## src/rtl/spi_fetch_pkg.sv

```systemverilog
// -----------------------------------------------------------------------------
// spi_fetch_pkg
// Shared definitions for the SPI flash word-fetch engine.
//   state_t      : fetch FSM states (IDLE -> SELECT -> SHIFT -> DONE)
//   CMD_*        : flash opcodes (READ 0x03, FAST READ 0x0B)
//   *_BITS       : frame field widths on the single SPI lane
//   le_word()    : reorders a byte-serial (first byte in MSBs) word so the
//                  first received byte lands in [7:0]
// -----------------------------------------------------------------------------
package spi_fetch_pkg;

  typedef enum logic [1:0] {
    IDLE   = 2'd0,
    SELECT = 2'd1,
    SHIFT  = 2'd2,
    DONE   = 2'd3
  } state_t;

  localparam logic [7:0]  CMD_READ      = 8'h03;
  localparam logic [7:0]  CMD_FAST_READ = 8'h0B;

  localparam int unsigned CMD_BITS   = 8;
  localparam int unsigned ADDR_BITS  = 24;
  localparam int unsigned DATA_BITS  = 32;
  localparam int unsigned DUMMY_BITS = 8;

  // rx register holds byte0 in [31:24] after shifting; return it little-endian.
  function automatic logic [31:0] le_word(input logic [31:0] msb_first);
    return {msb_first[7:0], msb_first[15:8], msb_first[23:16], msb_first[31:24]};
  endfunction

endpackage

```

## src/rtl/spi_sck_gen.sv

```systemverilog
// -----------------------------------------------------------------------------
// spi_sck_gen
// SPI mode-0 clock generator. While en_i is high, sck_o toggles every CLK_DIV
// system clocks. rise_o / fall_o are single-cycle strobes asserted in the
// cycle whose closing clock edge makes sck_o go high / low, so a consumer
// acting on a strobe acts on the same edge the pad clock changes.
// When en_i is low the divider is cleared and sck_o parks low.
// Ports:
//   clock, reset : system clock, asynchronous active-high reset
//   en_i         : run the divider
//   sck_o        : registered SPI clock (to flash_clk)
//   rise_o/fall_o: edge strobes
// -----------------------------------------------------------------------------
module spi_sck_gen #(
  parameter int unsigned CLK_DIV = 1
) (
  input  logic clock,
  input  logic reset,
  input  logic en_i,
  output logic sck_o,
  output logic rise_o,
  output logic fall_o
);

  localparam logic [7:0] DIV_LAST = 8'(CLK_DIV - 1);

  logic [7:0] div_q;
  logic       sck_q;
  logic       tick_s;

  // Strobe on the last divider count of each half-period.
  always_comb begin
    tick_s = en_i && (div_q == DIV_LAST);
    rise_o = tick_s && !sck_q;
    fall_o = tick_s && sck_q;
  end

  // Divider counter and SCK toggle register.
  always_ff @(posedge clock or posedge reset) begin
    if (reset) begin
      div_q <= 8'd0;
      sck_q <= 1'b0;
    end else if (!en_i) begin
      div_q <= 8'd0;
      sck_q <= 1'b0;
    end else if (tick_s) begin
      div_q <= 8'd0;
      sck_q <= !sck_q;
    end else begin
      div_q <= div_q + 8'd1;
    end
  end

  assign sck_o = sck_q;

endmodule

```

## src/rtl/spi_flash_fetch.sv

```systemverilog
// -----------------------------------------------------------------------------
// spi_flash_fetch
// Word-fetch engine: accepts a 24-bit byte address, issues a single-lane SPI
// read to the boot flash and returns one little-endian 32-bit word.
// Optional build macro: SPI_FETCH_FAST_READ_EN
//   defined   -> opcode 0x0B + 8 dummy SCK cycles, 72-bit frame (READ_CMD unused)
//   undefined -> opcode READ_CMD, 64-bit frame
// Ports:
//   clock, reset      : system clock, asynchronous active-high reset
//   req_valid/req_addr: fetch request, address sampled on acceptance
//   req_ready         : high only while idle
//   rdata/rdata_valid : fetched word and its one-cycle strobe (rdata held)
//   flash_csb/clk/io0 : SPI chip select (low active), SCK (mode 0), MOSI
//   flash_io1         : MISO, sampled synchronously on SCK rising strobes
// Timing: accept edge -> SELECT (1 clk) -> SHIFT (2*NBITS*CLK_DIV clks)
//   -> DONE (1 clk) whose closing edge raises rdata_valid and flash_csb,
//   giving 2*NBITS*CLK_DIV+2 clocks from acceptance to rdata_valid.
// -----------------------------------------------------------------------------
module spi_flash_fetch
  import spi_fetch_pkg::*;
#(
  parameter int unsigned CLK_DIV  = 1,
  parameter logic [7:0]  READ_CMD = CMD_READ
) (
  input  logic        clock,
  input  logic        reset,
  input  logic        req_valid,
  input  logic [23:0] req_addr,
  output logic        req_ready,
  output logic [31:0] rdata,
  output logic        rdata_valid,
  output logic        flash_csb,
  output logic        flash_clk,
  output logic        flash_io0,
  input  logic        flash_io1
);

`ifdef SPI_FETCH_FAST_READ_EN
  localparam logic [7:0]  CMD   = CMD_FAST_READ;
  localparam int unsigned NBITS = CMD_BITS + ADDR_BITS + DUMMY_BITS + DATA_BITS;
`else
  localparam logic [7:0]  CMD   = READ_CMD;
  localparam int unsigned NBITS = CMD_BITS + ADDR_BITS + DATA_BITS;
`endif

  localparam int unsigned TX_W     = CMD_BITS + ADDR_BITS;
  localparam logic [6:0]  LAST_BIT = 7'(NBITS - 1);

  state_t            state_q;
  logic [TX_W-1:0]   tx_q;
  logic [TX_W-1:0]   tx_shift_d;
  logic [31:0]       rx_q;
  logic [31:0]       rx_shift_d;
  logic [6:0]        bit_cnt_q;
  logic              csb_q;
  logic              io0_q;
  logic              ready_q;
  logic [31:0]       rdata_q;
  logic              rvalid_q;
  logic              sck_en_s;
  logic              sck_rise_s;
  logic              sck_fall_s;

  // Next values of the shift registers; tx shifts in zeros so io0 falls to 0
  // once command and address have gone out (covers dummy and data phases).
  always_comb begin
    sck_en_s   = (state_q == SHIFT);
    tx_shift_d = {tx_q[TX_W-2:0], 1'b0};
    rx_shift_d = {rx_q[30:0], flash_io1};
  end

  spi_sck_gen #(
    .CLK_DIV (CLK_DIV)
  ) u_sck_gen (
    .clock  (clock),
    .reset  (reset),
    .en_i   (sck_en_s),
    .sck_o  (flash_clk),
    .rise_o (sck_rise_s),
    .fall_o (sck_fall_s)
  );

  // Fetch FSM with registered pad and response outputs.
  always_ff @(posedge clock or posedge reset) begin
    if (reset) begin
      state_q   <= IDLE;
      tx_q      <= '0;
      rx_q      <= 32'd0;
      bit_cnt_q <= 7'd0;
      csb_q     <= 1'b1;
      io0_q     <= 1'b0;
      ready_q   <= 1'b1;
      rdata_q   <= 32'd0;
      rvalid_q  <= 1'b0;
    end else begin
      rvalid_q <= 1'b0;
      case (state_q)
        IDLE: begin
          if (req_valid && ready_q) begin
            tx_q      <= {CMD, req_addr};
            io0_q     <= CMD[7];
            csb_q     <= 1'b0;
            ready_q   <= 1'b0;
            bit_cnt_q <= 7'd0;
            state_q   <= SELECT;
          end
        end
        SELECT: begin
          state_q <= SHIFT;
        end
        SHIFT: begin
          // Every rising edge is captured; only the final 32 survive in rx_q.
          if (sck_rise_s) begin
            rx_q <= rx_shift_d;
          end
          if (sck_fall_s) begin
            tx_q      <= tx_shift_d;
            io0_q     <= tx_shift_d[TX_W-1];
            bit_cnt_q <= bit_cnt_q + 7'd1;
            if (bit_cnt_q == LAST_BIT) begin
              state_q <= DONE;
            end
          end
        end
        DONE: begin
          csb_q    <= 1'b1;
          io0_q    <= 1'b0;
          rdata_q  <= le_word(rx_q);
          rvalid_q <= 1'b1;
          ready_q  <= 1'b1;
          state_q  <= IDLE;
        end
        default: begin
          state_q <= IDLE;
        end
      endcase
    end
  end

  assign req_ready   = ready_q;
  assign rdata       = rdata_q;
  assign rdata_valid = rvalid_q;
  assign flash_csb   = csb_q;
  assign flash_io0   = io0_q;

endmodule

```

## config.mk

```make
export PLATFORM = asap7
export DESIGN_NAME = spi_flash_fetch
export DESIGN_NICKNAME = d
export VERILOG_FILES = /design/src/rtl/spi_fetch_pkg.sv /design/src/rtl/spi_sck_gen.sv /design/src/rtl/spi_flash_fetch.sv
export SDC_FILE = /design/constraint.sdc
export NUM_CORES = 1
export LEC_CHECK = 0
export CAP_MARGIN = 20
export CORE_ASPECT_RATIO = 0.5
export CORE_MARGIN = 1
export CORE_UTILIZATION = 50
export CORNER = TC
export DETAILED_ROUTE_END_ITERATION = 10
export DONT_BUFFER_PORTS = 1
export PLACE_DENSITY = 0.68
export SLEW_MARGIN = 25
export SYNTH_ARGS = -nofsm -noshare
export SYNTH_HDL_FRONTEND = slang
export SYNTH_SLANG_ARGS = --single-unit
```

## constraint.sdc

```tcl
# times in ps, capacitances in fF
create_clock -name clock -period 1170 [get_ports clock]
set_clock_uncertainty 10 [all_clocks]
set_input_delay 234 -clock clock [delete_from_list [all_inputs] [get_ports clock]]
set_output_delay 234 -clock clock [all_outputs]
set_load 5 [all_outputs]
```

== After elaboration in Yosys (flattened, before gate mapping) ==
Index checks and enable logic that the tools add are counted.

* Multiplexer cells: 19
* Reductions and logical operators: 15
* Equality and inequality tests: 8
* Add/sub/neg operators: 2

{| class="wikitable"
|+ Operators with widths
! operator !! count
|-
| $mux W31 || 2
|-
| $pmux W31 S2 || 1
|-
| $mux W8 || 2
|-
| $mux W7 || 2
|-
| $pmux W7 S2 || 1
|-
| $reduce_and A3 Y1 || 3
|-
| $add A8 B1 Y8 const B || 1
|-
| $logic_not A8 Y1 || 1
|-
| $ne A2 B2 Y1 const B || 4
|-
| $pmux W2 S4 || 1
|-
| $add A7 B1 Y7 const B || 1
|-
| $eq A7 B6 Y1 const B || 1
|-
| $mux W2 || 3
|-
| $mux W1 || 5
|-
| $eq A2 B2 Y1 const B || 2
|-
| $logic_and A1 B1 Y1 || 4
|-
| $reduce_and A2 Y1 || 2
|-
| $reduce_bool A2 Y1 || 2
|-
| $pmux W1 S3 || 1
|-
| $reduce_bool A3 Y1 || 1
|-
| $eq A2 B1 Y1 const B || 1
|-
| $logic_not A2 Y1 || 1
|-
| $pmux W1 S2 || 1
|-
| $logic_not A1 Y1 || 1
|}

* Output and inout bits: 37
* Logic and storage cells: 54
* Bits in registers: 116

== Logic depth before layout (Yosys ltp) ==
Gate-level depths: netlist of the first run.

* Depth in word-level cells: 5
* Depth in mapped cells: 7
* Depth with buffers taken out: 4

== By module ==
Synthesis of the first run repeated with hierarchy kept, for this count alone.

* Cells, all modules: 496
* Area, all modules: 78.528 µm²

{| class="wikitable"
|+ Modules (own cells, without submodules)
! module !! area each (µm²) !! times used !! cells each !! sequential area each (µm²)
|-
| spi_flash_fetch || 72.084 || 1 || 456 || 40.562
|-
| spi_sck_gen || 6.444 || 1 || 40 || 3.412
|}

== Worst setup path after synthesis of the first run ==
OpenSTA, ideal clock, no wires.

* Path kind: input -> register
* Start: input req_valid
* End: register io0_q, in the netlist flash_io0
* Library setup time: 26.9 ps
* Setup slack: 757.2 ps
* Stages: 6
* Data required time: 1133.1 ps
* Arrival: 375.9 ps
* Cells stage by stage: AND2x2 > AO221x1 > BUFx6f > BUFx3 > OA211x2 > OAI21x1

* Cells in the longest elaborated chain, start to end: 3

{| class="wikitable"
|+ RTL lines
! element !! line !! source
|-
| start, declared || spi_flash_fetch.sv:27 || <nowiki>input logic req_valid,</nowiki>
|-
| $logic_and A1 B1 Y1 || spi_flash_fetch.sv:99 || <nowiki>if (req_valid && ready_q) begin</nowiki>
|-
| $ne A2 B2 Y1 (no source line) || - ||
|-
| $reduce_and A3 Y1 (no source line) || - ||
|-
| end signal, assigned || spi_flash_fetch.sv:101 || <nowiki>io0_q <= CMD[7];</nowiki>
|-
| end signal, assigned || spi_flash_fetch.sv:118 || <nowiki>io0_q <= tx_shift_d[TX_W-1];</nowiki>
|-
| end, declared || spi_flash_fetch.sv:56 || <nowiki>logic io0_q;</nowiki>
|}

No other way between the ends.
A chain may end at the register's enable or synchronous reset.

== Final worst setup path of the first run ==
* Start: input req_valid
* End: register bit_cnt_q[2]

* Cells in the longest elaborated chain, start to end: 3

{| class="wikitable"
|+ RTL lines
! element !! line !! source
|-
| $logic_and A1 B1 Y1 || spi_flash_fetch.sv:99 ||
|-
| $ne A2 B2 Y1 (no source line) || - ||
|-
| $reduce_and A3 Y1 (no source line) || - ||
|-
| end signal, assigned || spi_flash_fetch.sv:119 || <nowiki>bit_cnt_q <= bit_cnt_q + 7'd1;</nowiki>
|-
| end, declared || spi_flash_fetch.sv:54 || <nowiki>logic [6:0] bit_cnt_q;</nowiki>
|}

No other way between the ends.

==> flow_summary.yaml, run 1 <==
outcome:
  status: "completed"
routing:
  viasPerCell: 7.237
  dr.pass1.iters: 4
  post_drt_wl_per_cell_um: 1.907
  m2Wirelength_um: 511
  wirelength_um: 1297
  drc_errors: 0
  drt_iter0_drc: 223
  routed-wl-m4_um: 121
  wl_m3_um: 621
  detail-route-antenna-nets: 0
  num_vias: 4921
clocking:
  htreeDepth: 4
  path_clk_slew_ps: 15
  cts.sinks: 116
  clock_path_buffers: 2
  cts_setup_buffers: 0
  post_cts_resize_count: 0
  clk_latency_ps: 83
  cts-root-buf: "BUFx4"
  cts_tree: "done"
  cts-hold-fix-buffers: 0
  cts_buffers: 17
run:
  drv_cap: 0
die:
  die_w_um: 19.99
  row_count: 33
  die-area_um2: 219.8
  coreArea_um2: 159.7
  boundaryPins: 65
  start_util_pct: 50.65
  die_height_um: 11.00
global_route:
  top_usage_layer: "M2"
  grt.m3_usage_pct: 14.16
  grt_max_degree: 67
  grt_pass1_vias: 4482
  grt_overflow: 0
  grt_first_pass_wirelength_um: 2182
  grtUsageTotal_pct: 7.538
  grtUsagem2_pct: 18.04
  grtUsagem4_pct: 2.575
setup_path:
  cpPeakStageDelay_ps: 133
  end_kind: "flip-flop"
  path_max_fanout: 33
  crit_chain: "AND2x2 > AO221x1 > NAND3x2 > AO221x2"
  cp_top_family: "compound AO/OA/AOI/OAI gates"
  crit_slowest_cell: "NAND3x2"
  critPathLaunchType: "input port"
  arrival_ps: 545
  worst_ep_required_time_ps: 1218
  path_class: "input port to flip-flop"
  cp_num_buf_inv: 0
final_layout:
  area_growth_pct: 11.98
  final_util_pct: 56.72
  drive_above_1_share_pct: 20.85
  insertedDiodeCount: 0
  nFillCells: 826
  fin_nets: 629
synthesis:
  yosys_warnings: 1
  synth_top_flop_cell: "DFFASRHQNx1"
  yosys-top-cells-area: "DFFASRHQNx1 54%, AOI21x1 7.8%, OA21x2 4.4%"
  synth-seq-cells: 116
  seq_area_frac_synth_pct: 54.35
  synth_area_um2: 80.90
  syn_inst: 503
  synth.distinct_cells: 31
  synth_top_area_share_pct: 54.35
  synth_top_area_cell: "DFFASRHQNx1"
  yosys-top-cells-count: "116 x DFFASRHQNx1, 54 x AOI21x1, 46 x INVx1"
  ys_async_sr_fraction_pct: 100.0
  yosys.cell_count.top_type: "DFFASRHQNx1"
  syn_area_per_cell_um2: 0.1608
sta:
  finalHoldViolations: 0
  drv_slew: 0
  fin_crit_sh_pct: 42.52
  setup-tns-final_ps: 0
  worst_pin_slew_ps: 228.5
  holdWs_ps: 46.76
  final.setup.worst_slack_ps: 672.6
  setup_violations: 0
  rsz0062_at_grt: "no"
  relSlewSlack_pct: 28.59
  fmax_mhz: 2010
  fin_crit_ps: 497.4
pwr:
  power_frac_comb_pct: 2.9
  switching_power_mw: 0.06356
  p_leak_nw: 69.80
  swShare_pct: 30.60
  peakVddDrop_uv: 1101
  internal-power_mw: 0.1441
  power.density_nw_per_um2: 2292
  sequentialPowerShare_pct: 35.1
  clkPwrFrac_pct: 62.0
place:
  portBuffers: 0
  hpwl_um: 821.4
  gp_congestion: 0.5381
  preCtsSetupSlack_ps: 598.6
min_path:
  holdCritPathClass: "flip-flop to flip-flop"
[metrics by stage]
step / total power [mW] / instances / cell area (µm²)
after floorplan: 0.08035 / 618 / 85.93
after global placement: 0.08073 / 648 / 84.75
after detailed placement: 0.08075 / 648 / 84.75
after CTS: 0.2089 / 680 / 90.60
after global routing: 0.2133 / 680 / 90.60
final: 0.2077 / 680 / 90.60
[cell families (layout without fill, tap and decap cells)]
| kind of cell | after synthesis | after routing | synth area share, % |
|---|---|---|---|
| other | 1 | 116 | 0.05406 |
| AND/OR/NAND/NOR | 158 | 158 | 18.40 |
| buffers and inverters | 90 | 86 | 7.082 |
| XOR/XNOR | 3 | 3 | 0.5947 |
| AO/OA/AOI/OAI | 135 | 135 | 19.52 |
| flip-flops | 116 | 116 | 54.35 |
[power groups by stage]
stage	Clock, mW	Combinational (mW)	Sequential, mW
6_report	0.129	0.00601	0.0730
5_1_grt	0.134	0.00659	0.0729
4_1_cts	0.130	0.00592	0.0730
3_5_place_dp	0	0.00593	0.0748
3_3_place_gp	0	0.00591	0.0748
2_1_floorplan	0	0.00532	0.0750
[registers in the layout (all words and copies together) (netlist names), 2 cells and up]
register         flops
rdata               32
rx_q                32
state_q              2
bit_cnt_q            7
tx_q                31
u_sck_gen.div_q      8
[cells in the final DEF, fill, tap and decap left out, types with 2 or more instances in the layout]
cell and n:
TIEHIx1 116, OR2x2 5, BUFx3 4, OAI21x1 26, OR5x1 3, INVx3 2
NAND2x1 39, AOI22x1 2, AND3x1 14, AND5x1 24, INVx2 4, AO221x2 2
CKINVDCx5p33 3, OA211x2 3, OAI22x1 5, NOR2x1 5, AND4x1 3, DFFASRHQNx1 116
INVx4 4, INVx1 45, XOR2x2 3, AO221x1 5, INVx6 2, AOI21x1 54
OA21x2 35, INVx5 3, OR3x1 28, BUFx10 17, AND2x2 35
[area by class of cell]
type | instances | area (µm²) | share of cell area [%]
Clock buffer | 18 | 3.572 | 3.943
Tie cell | 116 | 5.074 | 5.600
Multi-Input combinational cell | 296 | 31.16 | 34.39
Inverter | 50 | 2.274 | 2.510
Clock inverter | 14 | 2.274 | 2.510
Sequential cell | 116 | 43.97 | 48.54
Timing Repair Buffer | 4 | 0.3499 | 0.3862
Tap cell | 66 | 1.925 | 2.124
[routing by layer]
layer	part of all wire, %	vias up
M7	0	-
M1	-	1801
M4	9.3	52
M6	0	0
M5	3.3	0
M3	48	289
M2	39	2779
[worst paths after layout]
kind	cells after the start	slack (ps)	start	end
worst min-delay path	1	47	tx_q[30]	tx_q[30]
min in group asynchronous	1	144	reset	rdata[4]
worst max register to register	4	675	state_q[0]	bit_cnt_q[2]
worst max-delay path	4	673	req_valid	bit_cnt_q[2]
max in group asynchronous	2	800	reset	req_ready
worst min register to register	1	47	tx_q[30]	tx_q[30]
Power figures use the tool's default switching activity.
==> inputs of run 2 (changes only) <==
--- a/config.mk
+++ b/config.mk
@@ -12,7 +12,7 @@
 export CORNER = TC
 export DETAILED_ROUTE_END_ITERATION = 10
 export DONT_BUFFER_PORTS = 1
-export PLACE_DENSITY = 0.68
+export PLACE_DENSITY = 0.7
 export SLEW_MARGIN = 25
 export SYNTH_ARGS = -nofsm -noshare
 export SYNTH_HDL_FRONTEND = slang
==> constraint.sdc (replaced) <==
# times in ps, capacitances in fF
create_clock -name clock -period 399 [get_ports clock]
set_clock_uncertainty 10 [all_clocks]
set_input_delay 79.8 -clock clock [delete_from_list [all_inputs] [get_ports clock]]
set_output_delay 79.8 -clock clock [all_outputs]
set_load 5 [all_outputs]
==> run 2 against run 1 <==
Compared with the run above: total power grew to 3.0 times the previous value; first-iteration DRC count is 24% lower; sequential power increased to 2.9 times the previous value; hold slack got worse by 41 ps; via count rose by 0.96%; design area increased by 0.58%; global-route usage hardly changed.
==> flow_summary.yaml, run 2 (synthesis gave the netlist of run 1 again) <==
place:
  dp_cells: 655
  dpl_cell_area_um2: 85.54
  gp_congestion: 0.5197
  preCtsSetupSlack_ps: 79.67
  portBuffers: 0
  hpwl_um: 838
sta:
  relSlewSlack_pct: 46.08
  setup_violations: 0
  fmax_mhz: 3132
  fin_crit_sh_pct: 80.01
  setup-tns-final_ps: 0
  finalHoldViolations: 0
  rsz0062_at_grt: "no"
  worst_pin_slew_ps: 172.5
  holdWs_ps: 5.589
  final.setup.worst_slack_ps: 79.75
  drv_slew: 0
  fin_crit_ps: 319.3
die:
  coreArea_um2: 159.7
  start_util_pct: 50.65
  row_count: 33
  die_w_um: 19.99
  die_height_um: 11.00
  die-area_um2: 219.8
  boundaryPins: 65
global_route:
  grtUsageTotal_pct: 7.531
  grt_pass1_vias: 4457
  grt_overflow: 0
  grt_first_pass_wirelength_um: 2166
  grt_max_degree: 67
final_layout:
  seqCellArea_um2: 43.97
  nFillCells: 798
  final_util_pct: 57.05
  instances_no_fill: 691
  final_cell_mix: "116 x DFFASRHQNx1, 116 x TIEHIx1, 54 x AOI21x1"
  fin_nets: 640
  multi_input_area_um2: 31.16
  fin_area_um2: 91.13
  drive_above_1_share_pct: 22.24
  area_growth_pct: 12.63
  insertedDiodeCount: 0
setup_path:
  startpoint: "state_q[0]"
  critPathLaunchType: "flip-flop"
  path_class: "flip-flop to flip-flop"
  end_kind: "flip-flop"
  reg2reg_slack_ps: 80
  r2r-start: "state_q[0]"
  reg2reg_depth: 4
  rr_endpoint: "rx_q[0]"
  arrival_ps: 372
  worst_ep_required_time_ps: 451
  critPathCapture: "rx_q[0]"
  path_max_fanout: 35
routing:
  detail-route-antenna-nets: 0
  num_vias: 4968
  m2Wirelength_um: 522
  drc_errors: 0
  post_drt_wl_per_cell_um: 1.894
  dr.pass1.iters: 4
  viasPerCell: 7.190
  wl_m3_um: 632
  routed-wl-m4_um: 106
  drt_iter0_drc: 170
  wirelength_um: 1309
min_path:
  holdCritPathClass: "input port to flip-flop"
  hold_depth: 2
clocking:
  cts.sinks: 116
  cts_tree: "done"
  htreeDepth: 4
  cts-root-buf: "BUFx4"
  post_cts_resize_count: 0
  clock_path_buffers: 2
  clk_latency_ps: 83
  cts_buffers: 17
  path_clk_slew_ps: 14
pwr:
  p_leak_nw: 72.37
  power_mw: 0.6273
  peakVddDrop_uv: 2758
  power.density_nw_per_um2: 6884
run:
  drv_cap: 0
outcome:
  status: "completed"
[run 2: power by group]
group / total (mW) / internal, mW / leakage, nW / switching, mW
logic: 0.0187 / 0.00280 / 46.5 / 0.0158
registers: 0.214 / 0.214 / 18.3 / 0
clock network: 0.394 / 0.241 / 7.59 / 0.153
[run 2: worst min path at each step]
stage,from,end
2_1_floorplan,tx_q[30],tx_q[30]
3_3_place_gp,flash_io0,flash_io0
3_5_place_dp,tx_q[15],tx_q[15]
4_1_cts,reset,rdata[3]
5_1_grt,req_addr[0],tx_q[0]
6_report,req_addr[0],tx_q[0]
[run 2: cell type report]
| type | instances | share of cell area (%) |
|---|---|---|
| flip-flops and latches | 116 | 48.26 |
| multi-input cells | 296 | 34.19 |
| tie cells | 116 | 5.568 |
| clock buffers | 23 | 4.944 |
| inverters | 50 | 2.496 |
| well taps | 66 | 2.112 |
| repair buffers | 15 | 1.568 |
| clock inverters | 9 | 0.8640 |
[run 2: per-layer routing]
layer  GRT usage, %  part of all wire (%)
M2            17.96                    40
M3            13.81                    48
M4            2.733                   8.1
M5            2.772                   3.7
M6                0                     0
M7                0                     0
[run 2: repair_timing]
action                     in CTS  in global routing
setup endpoints to repair       0                  0
hold buffers                    2                  2
hold endpoints to repair       21                 11
setup buffers                   0                  0
[run 2: critical path, stage by stage, from the launching register on]
cell	delay (ps)
DFFASRHQNx1	65
BUFx3	53
AND5x1	46
INVx2	76
OA21x2	46
==> inputs of run 3 (changes only) <==
--- a/config.mk
+++ b/config.mk
@@ -12,7 +12,7 @@
 export CORNER = TC
 export DETAILED_ROUTE_END_ITERATION = 10
 export DONT_BUFFER_PORTS = 1
-export PLACE_DENSITY = 0.7
+export PLACE_DENSITY = 0.68
 export SLEW_MARGIN = 25
 export SYNTH_ARGS = -nofsm -noshare
 export SYNTH_HDL_FRONTEND = slang
==> constraint.sdc (replaced) <==
# times in ps, capacitances in fF
create_clock -name clock -period 334 [get_ports clock]
set_clock_uncertainty 10 [all_clocks]
set_input_delay 66.8 -clock clock [delete_from_list [all_inputs] [get_ports clock]]
set_output_delay 66.8 -clock clock [all_outputs]
set_load 5 [all_outputs]
==> run 3 against run 2 <==
Compared with the run above: global-route usage is 0.084 points higher; die area stayed put; utilization is 0.49 points higher; clock-buffer cell count is 5 lower; critical path depth is 1 higher; hold slack better by 0.25 ps; total power is 14% higher; worst setup slack worse by 75 ps; sequential power is 20% higher; flip-flop and latch count stayed put; cell count is 1.0% higher; combinational power is 25% higher; critical path type unchanged; critical endpoint is now rdata[30]; highest routed layer unchanged.
==> flow_summary.yaml, run 3 (synthesis gave the netlist of run 1 again) <==
global_route:
  grt_pass1_vias: 4621
  top_usage_layer: "M2"
  grt_overflow: 0
  grt_max_degree: 67
  grtUsagem2_pct: 18.15
  grt_first_pass_wirelength_um: 2216
  grt.m3_usage_pct: 14.56
  grtUsagem4_pct: 2.523
  grtUsageTotal_pct: 7.615
die:
  die-area_um2: 219.8
  coreArea_um2: 159.7
  die_w_um: 19.99
  row_count: 33
  die_height_um: 11.00
  boundaryPins: 65
  start_util_pct: 50.65
sta:
  fin_crit_ps: 328.9
  relSlewSlack_pct: 49.26
  setup-tns-final_ps: 0
  drv_slew: 0
  setup_violations: 0
  fin_crit_sh_pct: 98.48
  rsz0062_at_grt: "no"
  fmax_mhz: 3040
  worst_pin_slew_ps: 162.4
  finalHoldViolations: 0
pwr:
  power.density_nw_per_um2: 7773
  clkPwrFrac_pct: 60.9
  internal-power_mw: 0.5017
  swShare_pct: 29.77
  peakVddDrop_uv: 4227
  sequentialPowerShare_pct: 35.8
  p_leak_nw: 73.48
  power_frac_comb_pct: 3.3
  switching_power_mw: 0.2127
clocking:
  clock_path_buffers: 2
  cts.sinks: 116
  post_cts_resize_count: 0
  path_clk_slew_ps: 15
  cts_tree: "done"
  cts_setup_buffers: 0
  cts-hold-fix-buffers: 8
  clk_latency_ps: 83
  htreeDepth: 4
  cts_buffers: 17
  cts-root-buf: "BUFx4"
final_layout:
  fin_nets: 648
  insertedDiodeCount: 0
  fin_area_um2: 91.91
  area_growth_pct: 13.61
  instances_no_fill: 698
  drive_above_1_share_pct: 23.10
  final_cell_mix: "116 x DFFASRHQNx1, 116 x TIEHIx1, 54 x AOI21x1"
routing:
  dr.pass1.iters: 3
  detail-route-antenna-nets: 0
  m2Wirelength_um: 537
  drc_errors: 0
  viasPerCell: 7.097
  post_drt_wl_per_cell_um: 1.884
  drt_iter0_drc: 164
  wirelength_um: 1315
  wl_m3_um: 630
  routed-wl-m4_um: 108
  num_vias: 4954
setup_path:
  worst_ep_required_time_ps: 386
  critPathLaunchType: "flip-flop"
  path_class: "flip-flop to flip-flop"
  arrival_ps: 381
  end_kind: "flip-flop"
  path_max_fanout: 66
place:
  dpl_cell_area_um2: 86.12
  dp_cells: 659
  portBuffers: 0
  gp_congestion: 0.5404
  hpwl_um: 855.4
min_path:
  holdCritPathClass: "input port to flip-flop"
outcome:
  status: "completed"
run:
  drv_cap: 0
## run 3: path summary, 6_finish.rpt
| path | startpoint | to | slack, ps | depth (start not counted) |
|---|---|---|---|---|
| min | req_valid | req_ready | 6 | 3 |
| min reg2reg | tx_q[26] | tx_q[27] | 46 | 1 |
| min in group asynchronous | reset | tx_q[26] | 11 | 4 |
| max | state_q[1] | rdata[30] | 5 | 5 |
| max in group asynchronous | reset | tx_q[25] | 207 | 5 |
| max reg2reg | state_q[1] | rdata[30] | 5 | 5 |
## run 3: per-stage QoR
step                      hold slack (ps)  total power [mW]  util (%)  worst slack, ps
after CTS                           3.873            0.7206     57.54            11.91
after floorplan                     44.08            0.2808         -            35.43
final                               5.840            0.7144     57.54            5.090
after detailed placement            47.43            0.2835     53.92            31.63
after global placement              46.86            0.2834     53.92            34.81
after global routing                1.713            0.7354     57.54            1.205
## run 3: power groups by stage
stage / Combinational, mW / Clock, mW / Sequential, mW
6_report: 0.0234 / 0.435 / 0.256
5_1_grt: 0.0256 / 0.454 / 0.255
4_1_cts: 0.0232 / 0.442 / 0.256
3_5_place_dp: 0.0216 / 0 / 0.262
3_3_place_gp: 0.0214 / 0 / 0.262
2_1_floorplan: 0.0185 / 0 / 0.262
## run 3: cell type report
| class | instances | area (µm²) |
|---|---|---|
| Inverter | 50 | 2.274 |
| Clock buffer | 18 | 3.572 |
| Multi-Input combinational cell | 296 | 31.16 |
| Tap cell | 66 | 1.925 |
| Sequential cell | 116 | 43.97 |
| Timing Repair Buffer | 23 | 2.304 |
| Fill cell | 809 | 67.83 |
| Clock inverter | 13 | 1.633 |
| Tie cell | 116 | 5.074 |
## run 3: routing by layer
layer	share of wire, %	vias up
M1	-	1839
M2	41	2804
M3	48	258
M4	8.2	53
M5	3.0	0
M6	0	0
M7	0	-
## run 3: critical path, stage by stage, from the launching register on
cell and delay, ps:
DFFASRHQNx1 70, BUFx6f 49, NOR2x1 30, BUFx6f 36, NAND2x1 32, OA21x2 27
